`src/rtl/vr_pkg.sv`:
```
// Shared types and helpers for the valid/ready arbiter fabric.
// Used by vr_rr_pick and vr_rr_arbiter.
package vr_pkg;

    typedef enum logic {
        ST_IDLE,
        ST_LOCKED
    } state_e;

    localparam int DEF_WIDTH = 32;

    // ceil(log2(v)), never less than 1 so a 1-bit index is always legal
    function automatic int clog2(input int v);
        int r;
        r = 1;
        while ((1 << r) < v) begin
            r = r + 1;
        end
        return r;
    endfunction

endpackage

```
`src/rtl/vr_rr_pick.sv`:
```
// Rotate-priority selector: first set request at or after ptr, modulo N.
// Purely combinational; ptr must already be in 0..N-1.
module vr_rr_pick
    import vr_pkg::*;
#(
    parameter int N    = 4,
    parameter int ID_W = clog2(N)
) (
    input  logic [N-1:0]    req,
    input  logic [ID_W-1:0] ptr,
    output logic            any,
    output logic [ID_W-1:0] sel
);

    int idx;

    always_comb begin
        any = 1'b0;
        sel = '0;
        idx = 0;
        for (int i = 0; i < N; i++) begin
            // one conditional subtract keeps idx in 0..N-1 for any N
            idx = int'(ptr) + i;
            if (idx >= N) begin
                idx = idx - N;
            end
            if (!any && req[idx]) begin
                any = 1'b1;
                sel = ID_W'(idx);
            end
        end
    end

endmodule

```
`src/rtl/vr_rr_arbiter.sv`:
```
// N-to-1 packet-locked round-robin arbiter with a registered output stage.
// A grant is held from the first beat until the accepted last beat.
module vr_rr_arbiter
    import vr_pkg::*;
#(
    parameter int WIDTH = DEF_WIDTH,
    parameter int N     = 4,
    parameter int ID_W  = clog2(N)
) (
    input  logic             clk,
    input  logic             rstn,
    input  logic [N-1:0]     s_valid,
    output logic [N-1:0]     s_ready,
    input  logic [N*WIDTH-1:0] s_data,
    input  logic [N-1:0]     s_last,
    output logic             m_valid,
    input  logic             m_ready,
    output logic [WIDTH-1:0] m_data,
    output logic             m_last,
    output logic [ID_W-1:0]  m_id
);

    state_e          state_q, state_d;
    logic [ID_W-1:0] ptr_q, ptr_d;
    logic [ID_W-1:0] owner_q, owner_d;

    logic             m_valid_q, m_valid_d;
    logic [WIDTH-1:0] m_data_q, m_data_d;
    logic             m_last_q, m_last_d;
    logic [ID_W-1:0]  m_id_q, m_id_d;

    logic             any;
    logic [ID_W-1:0]  sel;
    logic [ID_W-1:0]  gnt_id;
    logic             gnt_en;
    logic             slot_free;
    logic             accept;
    logic             acc_last;
    logic [WIDTH-1:0] acc_data;

    function automatic logic [ID_W-1:0] next_idx(input logic [ID_W-1:0] i);
        return (int'(i) == N - 1) ? '0 : i + 1'b1;
    endfunction

    vr_rr_pick #(
        .N    (N),
        .ID_W (ID_W)
    ) u_pick (
        .req (s_valid),
        .ptr (ptr_q),
        .any (any),
        .sel (sel)
    );

    // Grant path: depends on m_ready only via slot_free, never on it via s_valid.
    always_comb begin
        slot_free = !m_valid_q || m_ready;
        gnt_id    = (state_q == ST_LOCKED) ? owner_q : sel;
        gnt_en    = rstn && slot_free &&
                    ((state_q == ST_LOCKED) || any);
        s_ready   = '0;
        if (gnt_en) begin
            s_ready[gnt_id] = 1'b1;
        end
        accept   = |(s_valid & s_ready);
        acc_last = s_last[gnt_id];
        acc_data = s_data[int'(gnt_id)*WIDTH +: WIDTH];
    end

    always_comb begin
        state_d = state_q;
        ptr_d   = ptr_q;
        owner_d = owner_q;
        unique case (state_q)
            ST_IDLE: begin
                if (accept) begin
                    if (acc_last) begin
                        ptr_d = next_idx(sel);
                    end else begin
                        state_d = ST_LOCKED;
                        owner_d = sel;
                    end
                end
            end
            ST_LOCKED: begin
                if (accept && acc_last) begin
                    state_d = ST_IDLE;
                    ptr_d   = next_idx(owner_q);
                end
            end
            default: state_d = ST_IDLE;
        endcase
    end

    always_comb begin
        m_valid_d = m_valid_q;
        m_data_d  = m_data_q;
        m_last_d  = m_last_q;
        m_id_d    = m_id_q;
        if (accept) begin
            m_valid_d = 1'b1;
            m_data_d  = acc_data;
            m_last_d  = acc_last;
            m_id_d    = gnt_id;
        end else if (m_ready) begin
            m_valid_d = 1'b0;
        end
    end

    always_ff @(posedge clk or negedge rstn) begin
        if (!rstn) begin
            state_q   <= ST_IDLE;
            ptr_q     <= '0;
            owner_q   <= '0;
            m_valid_q <= 1'b0;
            m_data_q  <= '0;
            m_last_q  <= 1'b0;
            m_id_q    <= '0;
        end else begin
            state_q   <= state_d;
            ptr_q     <= ptr_d;
            owner_q   <= owner_d;
            m_valid_q <= m_valid_d;
            m_data_q  <= m_data_d;
            m_last_q  <= m_last_d;
            m_id_q    <= m_id_d;
        end
    end

    assign m_valid = m_valid_q;
    assign m_data  = m_data_q;
    assign m_last  = m_last_q;
    assign m_id    = m_id_q;

endmodule

```
`config.mk`:
```
export PLATFORM = ihp-sg13g2
export DESIGN_NAME = vr_rr_arbiter
export DESIGN_NICKNAME = d
export VERILOG_FILES = /design/src/rtl/vr_pkg.sv /design/src/rtl/vr_rr_pick.sv /design/src/rtl/vr_rr_arbiter.sv
export SDC_FILE = /design/constraint.sdc
export NUM_CORES = 1
export LEC_CHECK = 0
export BUFFER_PORTS_ARGS = -buffer_cell sg13g2_buf_2
export CAP_MARGIN = 15
export CELL_PAD_IN_SITES_DETAIL_PLACEMENT = 2
export CELL_PAD_IN_SITES_GLOBAL_PLACEMENT = 2
export CORE_MARGIN = 20
export CORE_UTILIZATION = 32
export CTS_CLUSTER_SIZE = 6
export DETAILED_ROUTE_END_ITERATION = 16
export PLACE_DENSITY = 0.95
export SYNTH_ARGS = -nofsm -noshare
export SYNTH_HDL_FRONTEND = slang
export SYNTH_HIERARCHICAL = 1
export SYNTH_SLANG_ARGS = --single-unit
```
`constraint.sdc`:
```
create_clock -name clk -period 2.7 [get_ports clk]
set_input_delay 0 -clock clk [delete_from_list [all_inputs] [get_ports clk]]
set_output_delay 0 -clock clk [all_outputs]
set_load 0.02 [all_outputs]
```
==> results of run 1 <==
## flip-flops by register name (all words and copies together) (netlist names)
name / count
state_q: 1
owner_q: 2
m_id: 2
ptr_q: 2
m_valid: 1
m_last: 1
m_data: 32
## worst reg2reg max path, stage by stage, from the launching register on
cell and delay [ns]:
dfrbpq_1 0.24, mux2_1 0.19, a221oi_1 0.34, mux2_2 0.29, mux4_1 0.29, nand2_2 0.12
buf_4 0.16, buf_1 0.22, mux2_1 0.21
## layout make-up
type | count | area share, %
Sequential cell | 41 | 31.1
Inverter | 5 | 0.422
Clock buffer | 9 | 2.02
Multi-Input combinational cell | 113 | 38.1
Timing Repair Buffer | 200 | 27.8
Clock inverter | 7 | 0.591
## repair_timing
action,4_1_cts,5_1_grt
endpoints found under the hold margin,1,0
setup buffers,0,0
hold buffers,1,0
## stage by stage
stage	util, %	setup WS, ns	cells
global placement	43.9	0.648	358
floorplan	-	1.07	172
finish	45.2	0.542	375
global route	45.2	0.401	375
detailed placement	43.9	0.528	358
CTS	45.2	0.527	375
## final timing paths
check                      startpoint    endpoint  slack [ns]  depth (start not counted)
max                          ptr_q[1]   m_data[9]        0.54                          8
min                           m_ready     m_valid        0.03                          3
max reg2reg                  ptr_q[1]   m_data[9]        0.54                          8
min reg2reg                 m_data[0]   m_data[0]        0.32                          1
max in group asynchronous        rstn   m_data[7]        1.82                          4
min in group asynchronous        rstn  m_data[22]        0.37                          2
## logic make-up (layout without fill, tap and decap cells)
kind of cell,after synthesis,after routing,synth area share (%)
AOI/OAI and AO/OA,14,14,2.93
xor gates and xnor gates,2,2,0.609
buffers and inverters,18,221,6.39
DFF,41,41,42.1
muxes,77,77,44.0
and+or+nand+nor,20,20,3.99
## routing by layer
layer | global-route usage [%] | vias to the layer above | part of all wire [%]
Metal3 | 11.8 | 20 | 43
Metal5 | 0 | - | 0
Metal4 | 0.140 | 0 | 1.0
Metal1 | - | 1148 | -
Metal2 | 19.6 | 1051 | 56
## placed cells by master (no fill, tap or decap), types with 2 or more instances in the layout
cell type and instances:
buf_2 178, mux2_1 41, dfrbpq_1 41, mux4_1 35, buf_1 20, inv_1 12, buf_4 10, a21oi_1 8
nor3_1 4, and2_1 3, nand2b_1 3, o21ai_1 3, nand3_1 2, and3_2 2, nand2_1 2, a21o_1 2
## power by group
part	switching [mW]	total [mW]	internal [mW]
sequential	0.116	1.36	1.25
combinational	0.765	1.86	1.09
clock	0.156	0.287	0.131
total	1.04	3.51	2.47
==> out/summary.txt, run 1 <==
Status - completed
Layout area overhead - 35.3%
Worst Skew - 0.00554 ns
Nets - 509
Metal2 wire length - 8520 um
CP Class - reg2reg
Detailed Route WL - 15300 um
CORE AREA - 14300 um2
Seq cells post-synth - 41
Top delay family on crit path - multiplexers
Detailed-placement wirelength estimate - 13300 um
Share of cells above drive strength 1 - 51.2%
FF+latch area - 2010 um2
DP Area - 6270 um2
H-tree depth - 3
Yosys warns - 4
Critical Path Slowest Stage Cell - a221oi_1
CP Data Arrival Time - 2.28 ns
Tcrit/Tclk final - 79.9%
Post-Syn Nets - 311
Final setup TNS - 0 ns
Tap cells - 0
RSZ-0062 raised after global routing - false
Post-synth top flop - dfrbpq_1
# DRC - 0
Placer congestion estimate - 0.619
Largest net degree at the start of global routing - 9
Netlist cell types - 26
Worst Path Buf+Inv - 2
Routed vias - 2219
Top cell type's share of synthesized area - 42.1%
Crit. End Element - flop
Num ports - 179
Vias/cell - 5.92
Syn Area/Cell - 27.7 um2
Pins over their fanout limit - 0
Metal4 wire length - 156 um
Initial drt markers - 117
Number of max-cap violations - 0
Setup crit start kind - flop
IR drop worst, VDD - 11700 uV
Post-synth top area cell - dfrbpq_1
Root Buffer Master - buf_4
Hold Vio Cnt, Final - 0
Total CTS buffers - 9
Fin area - 6450 um2
Power, Total - 3.51 mW
CTS Sinks - 41
F_max - 0.463 GHz
Area of the multi-input gates - 2460 um2
Clock Tree Buf Depth - 2
Final ANT Viol Nets - 0
Worst-margin pin slew - 0.388 ns
Initial Util - 33.4%
Lkg Pwr - 531 nW
GRT overflow - 0
Wire per inst - 40.8 um
PD cells - 544 nW/um2
Post-CTS Resized - 0
Worst path most repeated cell - mux2_1
Die span in x - 162 um
Die area - 26300 um2
CTS tree - done
Final min period - 2.16 ns
WP data required - 2.82 ns
Commonest cells post-synth - dfrbpq_1, mux2_1, mux4_1
Worst Hold Class - in2reg
Minimum hold slack - 0.0270 ns
Routed wl Metal3 - 6620 um
CP max stage delay - 0.34 ns
FILL cells - 890
Register area share after synthesis - 42.1%
Crit-path cells - mux2_1, a221oi_1, mux2_2, mux4_1, nand2_2, buf_4, buf_1, mux2_1
First-pass GRT wire length - 21500 um
CP Max Fanout - 8
All-Layer GR Usage - 7.64%
Slew headroom - 84.5%
Synth Instances - 172
Mapped Area - 4770 um2
Area contributors post-synth - dfrbpq_1, mux4_1, mux2_1, buf_16, a21oi_1
Clock transition at the registers of the reported paths - 0.05 ns
Fin. max-slew vios - 0
Vias in the first global route - 2554
Initial antenna violation count - 0
IO buf count - 178
# diodes - 0
First-pass DRT Iterations - 4
Die Span Y - 162 um
Worst-Skew Late Latency - 0.23 ns
Final setup violation count - 0
Core Rows - 31
No activity file was read; power rests on OpenSTA's default activity.
==> inputs of run 2 (changes only) <==
--- a/config.mk
+++ b/config.mk
@@ -10,10 +10,10 @@
 export CELL_PAD_IN_SITES_DETAIL_PLACEMENT = 2
 export CELL_PAD_IN_SITES_GLOBAL_PLACEMENT = 2
 export CORE_MARGIN = 20
-export CORE_UTILIZATION = 32
+export CORE_UTILIZATION = 30
 export CTS_CLUSTER_SIZE = 6
 export DETAILED_ROUTE_END_ITERATION = 16
-export PLACE_DENSITY = 0.95
+export PLACE_DENSITY = 0.9
 export SYNTH_ARGS = -nofsm -noshare
 export SYNTH_HDL_FRONTEND = slang
 export SYNTH_HIERARCHICAL = 1
==> constraint.sdc (replaced) <==
create_clock -name clk -period 2.2 [get_ports clk]
set_input_delay 0 -clock clk [delete_from_list [all_inputs] [get_ports clk]]
set_output_delay 0 -clock clk [all_outputs]
set_load 0.02 [all_outputs]
==> out/summary.txt, run 2 (synthesis gave the netlist of run 1 again) <==
Highest routed layer - Metal4
Cell total after placement - 368 (+2.8%)
Max reg flops - 32 (unchanged)
Die area - 27600 um2 (+5.0%)
Worst-margin pin slew - 0.392 ns (+0.00469 ns)
# diodes - 0 (unchanged)
GRT overflow - 0 (unchanged)
Nets - 520 (+2.2%)
Most common cell after layout, fill and taps aside - buf_2
Post-CTS Resized - 0 (unchanged)
Metal4 wire length - 394 um (+150%)
First-pass GRT wire length - 21700 um (+1.1%)
Final setup TNS - 0 ns (unchanged)
Hold buffers post-CTS - 2 (+1)
Hold Vio Cnt, Final - 0 (unchanged)
Metal2 wire length - 7900 um (-7.2%)
IR drop worst, VDD - 7280 uV (-38%)
Initial Util - 31.4% (-2.0 points)
Worst Skew - 0.00636 ns (+0.000823 ns)
# DRC - 0 (unchanged)
Core Rows - 32 (+3.2%)
PD cells - 666 nW/um2 (+22%)
Clock transition at the registers of the reported paths - 0.05 ns (about the same)
Largest net degree at the start of global routing - 9 (unchanged)
Placer congestion estimate - 0.618 (-0.23%)
Routed wl Metal3 - 6970 um (+5.3%)
CP Data Arrival Time - 1.96 ns (-0.32 ns)
Clk pwr share - 7.8% (-0.4 points)
P_int - 3.06 mW (+24%)
WP data required - 2.31 ns (-0.51 ns)
Die span in x - 166 um (+2.5%)
Initial drt markers - 95 (-19%)
Wire per inst - 39.6 um (-3.0%)
IO buf count - 178 (unchanged)
Number of max-cap violations - 0 (unchanged)
H-tree depth - 3 (unchanged)
Post-layout util - 43.0% (-2.2 points)
Total CTS buffers - 9 (unchanged)
Fin. max-slew vios - 0 (unchanged)
Die Span Y - 166 um (+2.5%)
Routed vias - 2238 (+0.86%)
Post CTS Setup Buffer Count - 0 (unchanged)
CTS tree - done
Setup crit start kind - flop
Combinational share of power - 53.7% (+0.8 points)
All-Layer GR Usage - 7.28% (-0.36 points)
Tcrit/Tclk final - 84.0% (+4.1 points)
RSZ-0062 raised after global routing - false
F_max - 0.541 GHz (+17%)
Pins over their fanout limit - 0 (unchanged)
Detailed-placement wirelength estimate - 13300 um (+0.28%)
Layout area overhead - 37.1%
Clock Tree Buf Depth - 2 (unchanged)
Final setup violation count - 0 (unchanged)
CORE AREA - 15200 um2 (+6.5%)
Crit. End Element - flop
Final ANT Viol Nets - 0 (unchanged)
Share of cells above drive strength 1 - 50.5% (-0.68 points)
First-pass DRT Iterations - 4 (unchanged)
Lkg Pwr - 578 nW (+8.9%)
Seq pwr share - 38.5% (-0.4 points)
Worst-Skew Late Latency - 0.23 ns (about the same)
Minimum hold slack - 0.114 ns (+0.0867 ns)
Num ports - 179 (unchanged)
Slew headroom - 84.4% (-0.19 points)
Final min period - 1.85 ns (-0.310 ns)
Sw frac - 29.8% (+0.24 points)
Status - completed
CP Max Fanout - 8 (unchanged)
Vias/cell - 5.80 (-2.0%)
Vias in the first global route - 2570 (+0.63%)
Root Buffer Master - buf_4
Net Sw Power - 1.30 mW (+25%)
Non-Filler Instances - 386 (+2.9%)
Tap cells - 0 (unchanged)
Initial antenna violation count - 0 (unchanged)
Most frequent cells in the layout - buf_2, mux2_1, dfrbpq_1
Worst Hold Class - in2reg
Detailed Route WL - 15300 um (-0.16%)
CTS Sinks - 41 (unchanged)
CP Class - reg2reg
-- run 2: changes by cell type in the layout (fill, tap and decap cells not counted) --
cell	delta
buf_1	+7
buf_2	+4
buf_4	-1
dlygate4sd3_1	+1
-- run 2: power groups by stage --
stage / combinational [mW] / clock [mW] / sequential [mW]
global route: 2.49 / 0.378 / 1.71
detailed placement: 2.36 / 0 / 1.69
global placement: 2.31 / 0 / 1.68
floorplan: 1.63 / 0 / 1.84
CTS: 2.37 / 0.347 / 1.68
finish: 2.34 / 0.340 / 1.68
-- run 2: layout make-up --
cell class	count	area, um2
Clock inverter	7	38.1
Timing Repair Buffer	211	1880
Sequential cell	41	2010
Inverter	5	27.2
Fill cell	984	8670
Clock buffer	9	131
Multi-Input combinational cell	113	2460
-- run 2: routing by layer --
metal	up-vias	GRT usage (%)
Metal2	1034	17.8
Metal1	1176	-
Metal3	28	11.8
Metal4	0	0.244
Metal5	-	0
-- run 2: worst paths after layout --
path	from	to	slack, ns	depth (start not counted)
max in group asynchronous	rstn	m_valid	1.17	5
min	s_data[67]	m_data[3]	0.11	3
min in group asynchronous	rstn	m_data[3]	0.37	2
min reg2reg	m_last	m_last	0.32	1
max	ptr_q[1]	m_data[10]	0.35	8
max reg2reg	ptr_q[1]	m_data[10]	0.35	8
-- run 2: worst max-delay path, stage by stage (launching register included) --
cell      delay [ns]
dfrbpq_1        0.24
mux2_1          0.19
a221oi_1        0.19
mux2_2          0.20
mux4_1          0.27
nand2_2         0.06
buf_2           0.13
buf_1           0.23
mux2_1          0.21
-- run 2: metrics by stage --
stage / total power [mW] / worst slack (ns) / cell area, um2
global route: 4.57 / 0.208 / 6540
global placement: 3.99 / 0.470 / 6340
finish: 4.36 / 0.352 / 6540
CTS: 4.40 / 0.350 / 6540
floorplan: 3.47 / 0.571 / 4770
detailed placement: 4.05 / 0.350 / 6340
==> inputs of run 3 (changes only) <==
==> constraint.sdc (replaced) <==
create_clock -name clk -period 1.8 [get_ports clk]
set_input_delay 0 -clock clk [delete_from_list [all_inputs] [get_ports clk]]
set_output_delay 0 -clock clk [all_outputs]
set_load 0.02 [all_outputs]
==> out/summary.txt, run 3 (synthesis gave the netlist of run 1 again) <==
Status - completed
Clock Tree Buf Depth - 2 (unchanged)
Max reg flops - 32 (unchanged)
Final ANT Viol Nets - 0 (unchanged)
Worst slack at placement - 0.0148 ns (-0.336 ns)
Endpoint, Worst Hold - m_valid
WP data required - 1.90 ns (-0.41 ns)
Hold Vio Cnt, Final - 0 (unchanged)
R2R Path End - m_data[5]
Initial antenna violation count - 0 (unchanged)
Pins over their fanout limit - 0 (unchanged)
Tap cells - 0 (unchanged)
All-Layer GR Usage - 7.19% (-0.088 points)
Initial drt markers - 121 (+27%)
Vias in the first global route - 2559 (-0.43%)
Hold depth - 3 (unchanged)
Total CTS buffers - 9 (unchanged)
IO buf count - 178 (unchanged)
Lkg Pwr - 577 nW (-0.14%)
Die Span Y - 166 um (unchanged)
Placer congestion estimate - 0.611 (-1.1%)
Reg2reg start - ptr_q[1]
Num ports - 179 (unchanged)
CORE AREA - 15200 um2 (unchanged)
Final setup violation count - 0 (unchanged)
Non-Filler Instances - 385 (-0.26%)
F_max - 0.599 GHz (+11%)
CP Class - reg2reg
Power, Total - 5.34 mW (+23%)
Worst Hold Class - in2reg
Worst-margin pin slew - 0.249 ns (-0.143 ns)
Top delay family on crit path - multiplexers
CTS Sinks - 41 (unchanged)
Largest net degree at the start of global routing - 9 (unchanged)
IR drop worst, VDD - 8330 uV (+14%)
CP max stage delay - 0.28 ns (about the same)
Final worst-path setup slack - 0.130 ns (-0.222 ns)
# DRC - 0 (unchanged)
Number of max-cap violations - 0 (unchanged)
Final setup TNS - 0 ns (unchanged)
Setup crit start kind - flop
Post CTS Setup Buffer Count - 0 (unchanged)
Core Rows - 32 (unchanged)
H-tree depth - 3 (unchanged)
Fin. max-slew vios - 0 (unchanged)
Die span in x - 166 um (unchanged)
Detailed-placement wirelength estimate - 13300 um (-0.38%)
Vias/cell - 5.83 (+0.57%)
CTS tree - done
Worst-Skew Late Latency - 0.22 ns (about the same)
PD cells - 814 nW/um2 (+22%)
Nets - 519 (-0.19%)
Worst Path Buf+Inv - 2 (unchanged)
Post-CTS Resized - 0 (unchanged)
Wire per inst - 39.1 um (-1.3%)
Hold buffers post-CTS - 0 (-2)
Crit. End Element - flop
Clock transition at the registers of the reported paths - 0.05 ns (about the same)
Slew headroom - 90.1% (+5.7 points)
Initial Util - 31.4% (unchanged)
Critical Path Slowest Stage Cell - mux4_1
GRT overflow - 0 (unchanged)
Minimum hold slack - 0.0145 ns (-0.0992 ns)
Root Buffer Master - buf_4
Most common cell after layout, fill and taps aside - buf_2
Layout area overhead - 37.7%
First-pass GRT wire length - 21700 um (+0.17%)
FILL cells - 978 (-0.61%)
Crit-path cells - a21oi_1, o21ai_1, a21oi_1, mux2_1, buf_4, buf_2, mux4_1, mux2_1
Worst Skew - 0.00495 ns (-0.00141 ns)
Final min period - 1.67 ns (-0.178 ns)
Cell total after placement - 369 (+0.27%)
Detailed Route WL - 15000 um (-1.5%)
Tcrit/Tclk final - 92.8% (+8.8 points)
Flop2flop setup slack - 0.13 ns (-0.22 ns)
Reg2reg path depth - 8 (unchanged)
Min-delay src - m_ready
RSZ-0062 raised after global routing - false
Die area - 27600 um2 (unchanged)
Share of cells above drive strength 1 - 52.7% (+2.2 points)
CP Max Fanout - 8 (unchanged)
Routed vias - 2245 (+0.31%)
First-pass DRT Iterations - 4 (unchanged)
CP Data Arrival Time - 1.77 ns (-0.19 ns)
Most frequent cells in the layout - buf_2, mux2_1, dfrbpq_1
# diodes - 0 (unchanged)
-- run 3: cell type report --
cell class	count	area, um2	share of cell area (%)
Clock buffer	9	131	1.99
Sequential cell	41	2010	30.6
Inverter	5	27.2	0.414
Multi-Input combinational cell	113	2460	37.4
Clock inverter	7	38.1	0.580
Timing Repair Buffer	210	1910	29.0
-- run 3: worst max-delay path by stage --
stage	startpoint	to	slack, ns	cells past startpoint
after floorplan	ptr_q[1]	m_id[0]	0.17	8
after global placement	ptr_q[1]	m_data[25]	0.13	8
after detailed placement	ptr_q[1]	m_data[1]	0.01	8
after CTS	ptr_q[1]	m_data[24]	0.007	8
after global routing	ptr_q[1]	m_data[5]	0.02	7
final	ptr_q[1]	m_data[5]	0.13	8
-- run 3: worst min-delay path, delay by kind of cell --
kind | cells | cell delay, ns
buffers and inverters | 1 | 0.05
AND/OR/NAND/NOR | 2 | 0.15
-- run 3: where the power goes --
| part | internal [mW] | total (mW) | switching, mW |
|---|---|---|---|
| sequential | 1.88 | 2.05 | 0.172 |
| combinational | 1.70 | 2.88 | 1.18 |
| clock | 0.196 | 0.416 | 0.220 |
| total | 3.78 | 5.34 | 1.57 |
-- run 3: stage by stage --
step	utilization [%]	cell area, um2
after CTS	43.1	6560
final	43.2	6570
after global routing	43.2	6570
after global placement	42.0	6390
after floorplan	-	4770
after detailed placement	42.0	6390
-- run 3: layer usage --
layer	vias up	wire length, um	GRT usage, %
Metal3	37	6710	11.5
Metal2	1036	7890	17.6
Metal1	1172	-	-
Metal4	0	434	0.487
Metal5	-	0	0
